--- config.mk ---
export PLATFORM = asap7
export DESIGN_NAME = fifo_wr_arbiter_flat
export DESIGN_NICKNAME = d
export VERILOG_FILES = /design/src/rtl/fifo_wr_arbiter_if.sv /design/src/rtl/fifo_wr_arbiter.sv /design/src/flat_wrapper.sv
export SDC_FILE = /design/constraint.sdc
export NUM_CORES = 1
export LEC_CHECK = 0
export BUFFER_PORTS_ARGS = -buffer_cell BUFx4_ASAP7_75t_R
export CORE_UTILIZATION = 45
export CORNER = BC
export CTS_CLUSTER_SIZE = 16
export DETAILED_ROUTE_END_ITERATION = 10
export PLACE_DENSITY = 0.79
export SLEW_MARGIN = 20
export SYNTH_ARGS = -nofsm -noshare
export SYNTH_HDL_FRONTEND = slang
export SYNTH_SLANG_ARGS = --single-unit
--- constraint.sdc ---
# times in ps, capacitances in fF
create_clock -name wclk -period 500 [get_ports wclk]
set_input_delay 25 -clock wclk [delete_from_list [all_inputs] [get_ports wclk]]
set_output_delay 25 -clock wclk [all_outputs]
set_load 1 [all_outputs]
--- src/rtl/fifo_wr_arbiter_if.sv ---
// ----------------------------------------------------------------------------
// fifo_wr_arbiter_if
//   Bundles the four-requester write port and the FIFO write port of the
//   round-robin FIFO write arbiter.
//
//   Signals:
//     req        [3:0]         per-requester "word presented" flag
//     req_data   [4*DSIZE-1:0] requester i word on [i*DSIZE +: DSIZE]
//     ack        [3:0]         one-hot pulse, word of requester i written
//     wfull                    FIFO full flag (write domain)
//     winc                     FIFO write enable
//     wdata      [DSIZE-1:0]   FIFO write data
//     gnt        [3:0]         one-hot current owner, zero when idle
//     burst_cnt  [3:0]         words written in the current grant
//
//   Modports:
//     master : requesters + FIFO side (drives req, req_data, wfull)
//     slave  : arbiter side (drives ack, winc, wdata, gnt, burst_cnt)
// ----------------------------------------------------------------------------
interface fifo_wr_arbiter_if #(
  parameter int DSIZE = 8
);
  logic [3:0]         req;
  logic [4*DSIZE-1:0] req_data;
  logic [3:0]         ack;
  logic               wfull;
  logic               winc;
  logic [DSIZE-1:0]   wdata;
  logic [3:0]         gnt;
  logic [3:0]         burst_cnt;

  modport master (
    output req,
    output req_data,
    output wfull,
    input  ack,
    input  winc,
    input  wdata,
    input  gnt,
    input  burst_cnt
  );

  modport slave (
    input  req,
    input  req_data,
    input  wfull,
    output ack,
    output winc,
    output wdata,
    output gnt,
    output burst_cnt
  );
endinterface

--- src/rtl/fifo_wr_arbiter.sv ---
// ----------------------------------------------------------------------------
// fifo_wr_arbiter
//   Round-robin arbiter that lets one of four requesters write a burst of up
//   to MAX_BURST words into an asynchronous FIFO's write port.
//
//   Ports:
//     wclk    write-domain clock, all state on the rising edge
//     wrst_n  asynchronous active-low reset
//     bus     fifo_wr_arbiter_if.slave (req/req_data/wfull in,
//             ack/winc/wdata/gnt/burst_cnt out)
//
//   Behaviour summary:
//     IDLE  : nothing granted; any request at a rising edge grants the first
//             requester found searching upward from (last+1) mod 4.
//     GRANT : the owner writes one word per cycle while it requests and the
//             FIFO is not full. The grant drops when the owner stops
//             requesting or when its MAX_BURST-th word is written; a release
//             always leaves exactly one IDLE cycle before the next grant.
// ----------------------------------------------------------------------------
module fifo_wr_arbiter #(
  parameter int DSIZE     = 8,
  parameter int MAX_BURST = 4
) (
  input  logic                     wclk,
  input  logic                     wrst_n,
  fifo_wr_arbiter_if.slave         bus
);

  typedef enum logic [0:0] {
    IDLE  = 1'b0,
    GRANT = 1'b1
  } state_t;

  // burst_cnt value at which the next write is the last one of the burst
  localparam logic [3:0] LAST_BEAT = 4'(MAX_BURST - 1);

  state_t           state_r;
  state_t           state_nxt_s;
  logic [3:0]       gnt_r;
  logic [3:0]       gnt_nxt_s;
  logic [1:0]       last_r;
  logic [1:0]       last_nxt_s;
  logic [3:0]       burst_cnt_r;
  logic [3:0]       burst_cnt_nxt_s;

  logic [1:0]       owner_idx_s;
  logic             owner_req_s;
  logic [1:0]       winner_idx_s;
  logic             release_s;
  logic             winc_s;
  logic [3:0]       ack_s;
  logic [DSIZE-1:0] wdata_s;

  // First set bit of r searching upward from (last+1) mod 4, wrapping.
  function automatic logic [1:0] rr_pick(input logic [3:0] r,
                                         input logic [1:0] last);
    logic [1:0] idx;
    logic [1:0] pick;
    logic       found;
    pick  = last + 2'd1;
    found = 1'b0;
    for (int k = 0; k < 4; k++) begin
      idx = last + 2'd1 + 2'(k);
      if (!found && r[idx]) begin
        pick  = idx;
        found = 1'b1;
      end
    end
    return pick;
  endfunction

  // Owner index decoded from the registered one-hot grant.
  always_comb begin
    owner_idx_s = 2'd0;
    case (gnt_r)
      4'b0001: owner_idx_s = 2'd0;
      4'b0010: owner_idx_s = 2'd1;
      4'b0100: owner_idx_s = 2'd2;
      4'b1000: owner_idx_s = 2'd3;
      default: owner_idx_s = 2'd0;
    endcase
  end

  // gnt_r is one-hot or zero, so masking req with it yields the owner's
  // request and is automatically 0 while idle.
  assign owner_req_s  = |(bus.req & gnt_r);
  assign winner_idx_s = rr_pick(bus.req, last_r);
  assign winc_s       = (state_r == GRANT) & owner_req_s & ~bus.wfull;
  assign release_s    = (state_r == GRANT) &
                        (~owner_req_s | (winc_s & (burst_cnt_r == LAST_BEAT)));

  // State and grant bookkeeping registers.
  always_ff @(posedge wclk or negedge wrst_n) begin
    if (!wrst_n) begin
      state_r     <= IDLE;
      gnt_r       <= 4'd0;
      last_r      <= 2'd3;
      burst_cnt_r <= 4'd0;
    end else begin
      state_r     <= state_nxt_s;
      gnt_r       <= gnt_nxt_s;
      last_r      <= last_nxt_s;
      burst_cnt_r <= burst_cnt_nxt_s;
    end
  end

  // Next-state logic: arbitration in IDLE, burst counting / release in GRANT.
  always_comb begin
    state_nxt_s     = state_r;
    gnt_nxt_s       = gnt_r;
    last_nxt_s      = last_r;
    burst_cnt_nxt_s = burst_cnt_r;
    case (state_r)
      IDLE: begin
        if (|bus.req) begin
          state_nxt_s     = GRANT;
          gnt_nxt_s       = 4'd1 << winner_idx_s;
          last_nxt_s      = winner_idx_s;
          burst_cnt_nxt_s = 4'd0;
        end else begin
          state_nxt_s     = IDLE;
          gnt_nxt_s       = 4'd0;
          burst_cnt_nxt_s = 4'd0;
        end
      end
      GRANT: begin
        if (release_s) begin
          state_nxt_s     = IDLE;
          gnt_nxt_s       = 4'd0;
          burst_cnt_nxt_s = 4'd0;
        end else if (winc_s) begin
          burst_cnt_nxt_s = burst_cnt_r + 4'd1;
        end else begin
          // wfull stall: grant and count hold, no timeout
          burst_cnt_nxt_s = burst_cnt_r;
        end
      end
      default: begin
        state_nxt_s     = IDLE;
        gnt_nxt_s       = 4'd0;
        burst_cnt_nxt_s = 4'd0;
      end
    endcase
  end

  // Write-port outputs, combinational from the registered grant so a reset
  // clears them without waiting for a clock.
  always_comb begin
    ack_s   = 4'd0;
    wdata_s = {DSIZE{1'b0}};
    if (gnt_r != 4'd0) begin
      wdata_s = bus.req_data[owner_idx_s*DSIZE +: DSIZE];
      ack_s   = winc_s ? gnt_r : 4'd0;
    end else begin
      wdata_s = {DSIZE{1'b0}};
      ack_s   = 4'd0;
    end
  end

  assign bus.winc      = winc_s;
  assign bus.ack       = ack_s;
  assign bus.wdata     = wdata_s;
  assign bus.gnt       = gnt_r;
  assign bus.burst_cnt = burst_cnt_r;

endmodule

--- src/flat_wrapper.sv ---
// flat-port wrapper written by rule: the top's interface ports become plain ports
module fifo_wr_arbiter_flat 
#(
  parameter int DSIZE     = 8,
  parameter int MAX_BURST = 4
)
  (wclk, wrst_n, bus_req, bus_req_data, bus_wfull, bus_ack, bus_winc, bus_wdata, bus_gnt, bus_burst_cnt);
  fifo_wr_arbiter_if #(.DSIZE(DSIZE)) bus_i ();
  input  logic wclk;
  input  logic wrst_n;
  input wire logic [$bits(bus_i.req)-1:0] bus_req;
  input wire logic [$bits(bus_i.req_data)-1:0] bus_req_data;
  input wire logic [$bits(bus_i.wfull)-1:0] bus_wfull;
  output wire logic [$bits(bus_i.ack)-1:0] bus_ack;
  output wire logic [$bits(bus_i.winc)-1:0] bus_winc;
  output wire logic [$bits(bus_i.wdata)-1:0] bus_wdata;
  output wire logic [$bits(bus_i.gnt)-1:0] bus_gnt;
  output wire logic [$bits(bus_i.burst_cnt)-1:0] bus_burst_cnt;
  assign bus_i.req = bus_req;
  assign bus_i.req_data = bus_req_data;
  assign bus_i.wfull = bus_wfull;
  assign bus_ack = bus_i.ack;
  assign bus_winc = bus_i.winc;
  assign bus_wdata = bus_i.wdata;
  assign bus_gnt = bus_i.gnt;
  assign bus_burst_cnt = bus_i.burst_cnt;
  fifo_wr_arbiter #(.DSIZE(DSIZE), .MAX_BURST(MAX_BURST)) u_core (.wclk(wclk), .wrst_n(wrst_n), .bus(bus_i));
endmodule
==> results.ini, run 1 <==
[run_status]
status = finished clean

[placed_design]
dpl.hpwl_um = 376
io_buffers = 59
post-place-ws_ps = 275
gp_congestion = 0.546

[global_route]
grt_use_m4 = 0.0289
grtUsageTotal = 0.0823
grt_overflow = 0
grt_use_m3 = 0.169
grt_max_degree = 18
grt_busiest_layer = M2
grt_pass1_vias = 1496
use_m2 = 0.178
grt_pass1_wl_um = 706

[power_and_ir_drop]
power_frac_comb = 0.803
powerDensity_mw_per_mm2 = 17300
pwr-share-seq = 0.148
swShare = 0.423
p_switching_mw = 0.181
clockPowerShare = 0.049
p_total_mw = 0.429
p_leak_nw = 13.5
peakVddDrop_uv = 4580
intPower_mw = 0.248

[final_layout]
final_common_cell = BUFx4
post_route_cells_drive_above_1_share = 0.487
final_net_count = 239
area_growth_pct = 43.0
layout_common_cells = BUFx4 (59), AND3x1 (17), INVx1 (15)
n_antenna_cell = 0
fill_cells = 210

[detailed_routing]
routedWlPerCell_um = 1.82
wirelength_um = 442
detail-route-antenna-nets = 0
num_vias = 1592
via_per_inst = 6.55
drt_iter0_drc = 31
first_pass_iters = 4
drc_errors = 0

[timing]
rsz0062_at_grt = no
worst_pin_slew_ps = 64.1
period_share = 0.518
finalCriticalPeriod_ps = 259
fin_worst_skew_ps = 2.02
worst_slack_ps = 241
tns_ps = 0
hold_viol_final = 0
relSlewSlack = 0.800
drv_slew = 0
setup_viol = 0
max_freq_mhz = 3860

[synth]
synth_cell_types = 32
synth.yosys.seq_area_share = 0.241
syn_avg_cell_area_um2 = 0.131
synth_compound_area_frac = 0.425
synthSimpleGateAreaFrac = 0.220
synth.cell_area_um2 = 17.3
yosysWarnings = 1
synth_comb_area_leader = compound AO/OA/AOI/OAI gates
ys_ff_latch = 11
yosysTopAreaCell = DFFASRHQNx1
synth_area_leaders = DFFASRHQNx1 (24%), AO211x2 (13%), AND3x1 (8.6%), AO21x1 (6.1%), OA211x2 (6.1%)
synthXorXnorAreaFrac = 0.0370
synth_adder_area_share = 0
synth_top_area_frac = 0.241
syn_inst = 132

[worst_setup_path]
crit_fanout = 17
critPathBufInv = 1
path_class = flip-flop to output pin
cp_slowest_cell = DFFASRHQNx1
worstSetupStartpointType = flip-flop
cp-end-kind = output pin
cp.required_ps = 475
cp_data_arrival_time_ps = 234
cp_top_family = flip-flops
max_stage_delay_ps = 58
cp_cell_sequence = XOR2x2 > NAND2x2 > AO211x2 > OA211x2 > BUFx4

[die]
rows = 22
die_area_um2 = 67.3
die_height_um = 8.21
core_area_um2 = 36.6
start_util = 0.474
die_w_um = 8.21
io_pins = 60

[clock_network]
cts_root_buf = BUFx2
cts_resized = 0
clock_latency_ps = 29
cts_tree = done
cts.htree.levels = 1
post-cts-setup-buffers = 0
postCtsHoldBufs = 1
cts_buffers = 3
clk_pin_slew_ps = 15
numClockSinks = 11
clk_path_buf_depth = 2

[job]
max_cap_viol_count = 0

[worst_hold_path]
hold_class = primary input to async pin

## per-stage QoR
| stage | hold WS [ps] | util | cells | cell area, µm² |
|---|---|---|---|---|
| 2_1_floorplan | -0.792 | - | 142 | 17.8 |
| 3_5_place_dp | 32.7 | 0.668 | 238 | 24.4 |
| 3_3_place_gp | 32.2 | 0.668 | 238 | 24.4 |
| 4_1_cts | 5.33 | 0.678 | 243 | 24.8 |
| 5_1_grt | 5.24 | 0.678 | 243 | 24.8 |
| 6_report | 5.73 | 0.678 | 243 | 24.8 |
## cells by family (layout without fill, tap and decap cells)
kind of cell	after synthesis	count (layout)
AOI/OAI and AO/OA	53	53
and+or+nand+nor	41	41
buffers and inverters	22	79
DFF	11	11
xor gates and xnor gates	4	4
other	1	11
## synthesized netlist by cell type
master	count
AND3x1	17
INVx1	15
AO21x1	12
DFFASRHQNx1	11
AO211x2	10
OA211x2	9
NOR2x1	8
NAND2x1	5
AO32x1	4
AOI22x1	4
BUFx2	3
OA21x2	3
OAI21x1	3
OR3x1	3
XOR2x2	3
AND2x2	2
AO22x1	2
AOI21x1	2
BUFx3	2
OR4x1	2
AND2x4	1
AO222x2	1
AOI211x1	1
AOI221x1	1
BUFx4f	1
BUFx6f	1
NAND2x2	1
NAND3x1	1
OA222x2	1
OR2x2	1
TIEHIx1	1
XNOR2x2	1
## per-layer routing
metal / vias to the layer above / wire length (µm)
M1: 615 / -
M2: 824 / 162
M3: 118 / 215
M4: 35 / 44
M5: 0 / 20
M6: 0 / 0
M7: - / 0
## power groups by stage
stage	Clock, mW	Sequential [mW]	Combinational (mW)
after floorplan	0	0.0598	0.266
after global placement	0	0.0636	0.341
after detailed placement	0	0.0642	0.345
after global routing	0.0221	0.0648	0.358
final	0.0211	0.0633	0.345
after CTS	0.0214	0.0634	0.346
## area by class of cell
type | instances | area [µm²] | share of cell area
multi-input combinational | 98 | 11.8 | 0.476
timing repair buffer | 60 | 6.09 | 0.246
sequential | 11 | 4.17 | 0.168
tap | 44 | 1.28 | 0.0518
inverter | 15 | 0.656 | 0.0265
tie | 11 | 0.481 | 0.0194
clock buffer | 4 | 0.292 | 0.0118
## state kept, by name (all words and copies together) (netlist names)
name,flops
u_core.bus.burst_cnt,4
u_core.last_r,2
u_core.bus.gnt,4
u_core.state_r,1
## final timing paths
path / end / start / slack, ps / depth (start not counted)
setup / recovery: bus_wdata[0] / u_core.bus.gnt[1] / 241 / 5
hold / removal: u_core.bus.gnt[1] / wrst_n / 6 / 2
setup reg to reg: u_core.bus.gnt[2] / u_core.bus.burst_cnt[0] / 332 / 4
hold reg to reg: u_core.bus.burst_cnt[1] / u_core.bus.burst_cnt[1] / 54 / 3
max in group asynchronous: u_core.last_r[1] / wrst_n / 473 / 2
min in group wclk: u_core.bus.burst_cnt[1] / bus_wfull / 21 / 4
(Power assumes the default switching activity.)
==> run 2: changes to the inputs <==
==> constraint.sdc (replaced) <==
# times in ps, capacitances in fF
create_clock -name wclk -period 260 [get_ports wclk]
set_input_delay 13 -clock wclk [delete_from_list [all_inputs] [get_ports wclk]]
set_output_delay 13 -clock wclk [all_outputs]
set_load 1 [all_outputs]
==> results.ini, run 2 (same netlist as run 1, synthesis figures left out) <==
[die]
die_area_um2 = 67.3
die_height_um = 8.21
die_w_um = 8.21
rows = 22
core_area_um2 = 36.6
start_util = 0.474
io_pins = 60

[worst_hold_path]
hold_class = primary input to flip-flop
hold_start = bus_wfull

[power_and_ir_drop]
powerDensity_mw_per_mm2 = 33300
p_leak_nw = 13.5
peakVddDrop_uv = 9350

[worst_setup_path]
cp.required_ps = 247
critPathLaunch = u_core.bus.gnt[1]
cp_data_arrival_time_ps = 236
cp_cell_sequence = XOR2x2 > NAND2x2 > AO211x2 > OA211x2 > BUFx4
cp-end-kind = output pin
cp_top_family = flip-flops
crit_fanout = 17
r2r_start = u_core.bus.burst_cnt[0]
worstSetupStartpointType = flip-flop
cp_slowest_cell = DFFASRHQNx1
critPathBufInv = 1
max_stage_delay_ps = 58
path_class = flip-flop to output pin

[detailed_routing]
drc_errors = 0
routedWlPerCell_um = 1.84
wirelength_um = 448
detail-route-antenna-nets = 0
via_per_inst = 6.63
first_pass_iters = 4
num_vias = 1618
drt_iter0_drc = 41

[final_layout]
fill_cells = 199
stdcell_count = 244
area_growth_pct = 43.4
final_common_cell = BUFx4
layout_common_cells = BUFx4 (59), AND3x1 (17), INVx1 (15)
post_route_cells_drive_above_1_share = 0.490
final_net_count = 240
n_antenna_cell = 0

[placed_design]
io_buffers = 59
dpl.hpwl_um = 377
dp_cells = 238
gp_congestion = 0.545

[timing]
tns_ps = 0
finalCriticalPeriod_ps = 249
hold_viol_final = 0
max_freq_mhz = 4010
worst_pin_slew_ps = 64.6
rsz0062_at_grt = no
period_share = 0.959
drv_slew = 0
fin_worst_skew_ps = 2.36
setup_viol = 0
relSlewSlack = 0.798

[clock_network]
cts_resized = 0
post-cts-setup-buffers = 0
cts_buffers = 3
cts_root_buf = BUFx2
clk_pin_slew_ps = 16
cts.htree.levels = 1
numClockSinks = 11
clk_path_buf_depth = 2
clock_latency_ps = 30
cts_tree = done

[run_status]
status = finished clean

[global_route]
grt_overflow = 0
grt_pass1_vias = 1543
grt_max_degree = 18
grt_pass1_wl_um = 722
grtUsageTotal = 0.0843

[job]
max_cap_viol_count = 0

==> run 2: repair_timing <==
action                                  4_1_cts  5_1_grt
hold endpoints to repair                     11        0
hold buffers                                  2        0
endpoints found under the setup margin        0        0
==> run 2: worst paths after layout <==
kind	end	slack [ps]	cells past startpoint
setup / recovery	bus_wdata[0]	11	5
hold / removal	u_core.bus.burst_cnt[1]	8	4
setup reg to reg	u_core.bus.gnt[2]	91	4
hold reg to reg	u_core.bus.burst_cnt[1]	54	3
max in group asynchronous	u_core.last_r[1]	223	3
min in group asynchronous	u_core.bus.burst_cnt[1]	11	3
==> run 2: final cells by class <==
class,instances,area [µm²],share of cell area
clock buffer,4,0.292,0.0117
sequential,11,4.17,0.168
multi-input combinational,98,11.8,0.475
tap,44,1.28,0.0516
timing repair buffer,61,6.17,0.248
inverter,15,0.656,0.0264
tie,11,0.481,0.0194
==> run 2: tightest hold or removal path, cell delays in order <==
cell	delay, ps
BUFx4	17
OAI21x1	7
NAND2x1	7
NOR2x1	6
==> run 2: per-stage QoR <==
step            util  setup WS [ps]  total power, mW  cell area [µm²]  hold slack, ps
5_1_grt        0.680           4.59            0.856             24.9            8.44
2_1_floorplan      -           78.9            0.626             17.8           -12.8
4_1_cts        0.680           12.2            0.829             24.9            7.94
3_5_place_dp   0.668           46.4            0.786             24.4            20.7
3_3_place_gp   0.668           50.8            0.777             24.4            20.2
6_report       0.680           10.6            0.827             24.9            8.39
==> run 2: routing by layer <==
metal  routed length [µm]  global-route usage
M7                      0                   0
M4                     51              0.0301
M5                     22              0.0284
M3                    217               0.173
M2                    157               0.180
M6                      0                   0
==> run 2: report_power, final <==
group / internal [mW] / total (mW) / switching (mW) / leakage (nW)
sequential: 0.0836 / 0.122 / 0.0382 / 1.18
clock: 0.0204 / 0.0412 / 0.0208 / 0.174
combinational: 0.372 / 0.664 / 0.292 / 12.2
==> run 3: changes to the inputs <==
--- a/config.mk
+++ b/config.mk
@@ -11,6 +11,7 @@
 export CTS_CLUSTER_SIZE = 16
 export DETAILED_ROUTE_END_ITERATION = 10
 export PLACE_DENSITY = 0.79
+export REMOVE_ABC_BUFFERS = 1
 export SLEW_MARGIN = 20
 export SYNTH_ARGS = -nofsm -noshare
 export SYNTH_HDL_FRONTEND = slang
==> results.ini, run 3 (same netlist as run 1, synthesis figures left out) <==
[placed_design]
post-place-ws_ps = 49.0
place_area_um2 = 24.4
dp_cells = 238
dpl.hpwl_um = 375
gp_congestion = 0.522
io_buffers = 59

[timing]
fin_worst_skew_ps = 2.26
max_freq_mhz = 4020
tns_ps = 0
period_share = 0.956
relSlewSlack = 0.799
holdWs_ps = 8.54
drv_slew = 0
worst_slack_ps = 11.4
rsz0062_at_grt = no
worst_pin_slew_ps = 64.4
setup_viol = 0
hold_viol_final = 0
finalCriticalPeriod_ps = 249

[final_layout]
post_route_cells_drive_above_1_share = 0.490
n_antenna_cell = 0
final_core_util = 0.680
design_area_um2 = 24.9
final_net_count = 240
final_common_cell = BUFx4
area_growth_pct = 43.4
stdcell_count = 244
layout_common_cells = BUFx4 (59), AND3x1 (17), INVx1 (15)

[clock_network]
cts_tree = done
clock_latency_ps = 30
cts.htree.levels = 1
clk_pin_slew_ps = 16
post-cts-setup-buffers = 0
cts_buffers = 3
numClockSinks = 11
clk_path_buf_depth = 2
cts_root_buf = BUFx2

[power_and_ir_drop]
swShare = 0.425
p_total_mw = 0.828
power_frac_comb = 0.801
powerDensity_mw_per_mm2 = 33300
peakVddDrop_uv = 9840
p_switching_mw = 0.352
clockPowerShare = 0.051
p_leak_nw = 13.5
intPower_mw = 0.477
pwr-share-seq = 0.148

[global_route]
grt_pass1_wl_um = 709
grt_use_m3 = 0.177
grt_max_degree = 18
grt_pass1_vias = 1547
grtUsageTotal = 0.0818
grt_use_m4 = 0.0203
grt_overflow = 0
use_m2 = 0.165
grt_busiest_layer = M3

[job]
max_cap_viol_count = 0

[die]
die_w_um = 8.21
start_util = 0.474
core_area_um2 = 36.6
die_height_um = 8.21
die_area_um2 = 67.3
io_pins = 60
rows = 22

[run_status]
status = finished clean

[worst_setup_path]
cp_data_arrival_time_ps = 236
cp-end-kind = output pin
path_class = flip-flop to output pin
cp.required_ps = 247
crit_fanout = 17
worstSetupStartpointType = flip-flop

[detailed_routing]
via_per_inst = 6.60
drt_iter0_drc = 18
num_vias = 1610
drc_errors = 0
routedWlPerCell_um = 1.83
detail-route-antenna-nets = 0
wirelength_um = 446
first_pass_iters = 2

[worst_hold_path]
hold_class = primary input to flip-flop

## run 3: cell counts in the layout (fill, tap and decap cells not counted)
No cell type changed its count.
## run 3: area by class of cell
class,count,area (µm²)
well taps,44,1.28
repair buffers,61,6.17
inverters,15,0.656
fillers,204,11.7
multi-input cells,98,11.8
flip-flops and latches,11,4.17
tie cells,11,0.481
clock buffers,4,0.292
## run 3: path summary, 6_finish.rpt
check	startpoint	end	slack, ps	cells past startpoint
min in group asynchronous	wrst_n	u_core.bus.gnt[1]	10	3
max in group asynchronous	wrst_n	u_core.last_r[0]	224	3
hold / removal	bus_wfull	u_core.bus.burst_cnt[1]	9	4
setup reg to reg	u_core.bus.burst_cnt[0]	u_core.bus.gnt[1]	91	4
hold reg to reg	u_core.bus.burst_cnt[1]	u_core.bus.burst_cnt[1]	54	3
setup / recovery	u_core.bus.gnt[1]	bus_wdata[1]	11	5
## run 3: routing by layer
layer,vias to the layer above,routed length [µm],part of all wire
M5,0,25,0.056
M2,843,155,0.35
M4,32,39,0.087
M1,617,-,-
M3,118,225,0.50
M6,0,0,0
M7,-,0,0
## run 3: critical path, cell delays in order, from the launching register on
cell and delay [ps]:
DFFASRHQNx1 57, XOR2x2 46, NAND2x2 36, AO211x2 26, OA211x2 19, BUFx4 18
## run 3: timing repair
action,4_1_cts,5_1_grt
hold endpoints to repair,11,0
setup endpoints to repair,0,0
hold buffers,2,0
resized for setup,0,0
## run 3: power by group through the flow
stage	sequential [mW]	combinational, mW	clock (mW)
final	0.123	0.663	0.0423
after CTS	0.123	0.665	0.0423
after detailed placement	0.124	0.664	0
after global placement	0.123	0.656	0
after global routing	0.124	0.688	0.0438
after floorplan	0.119	0.471	0
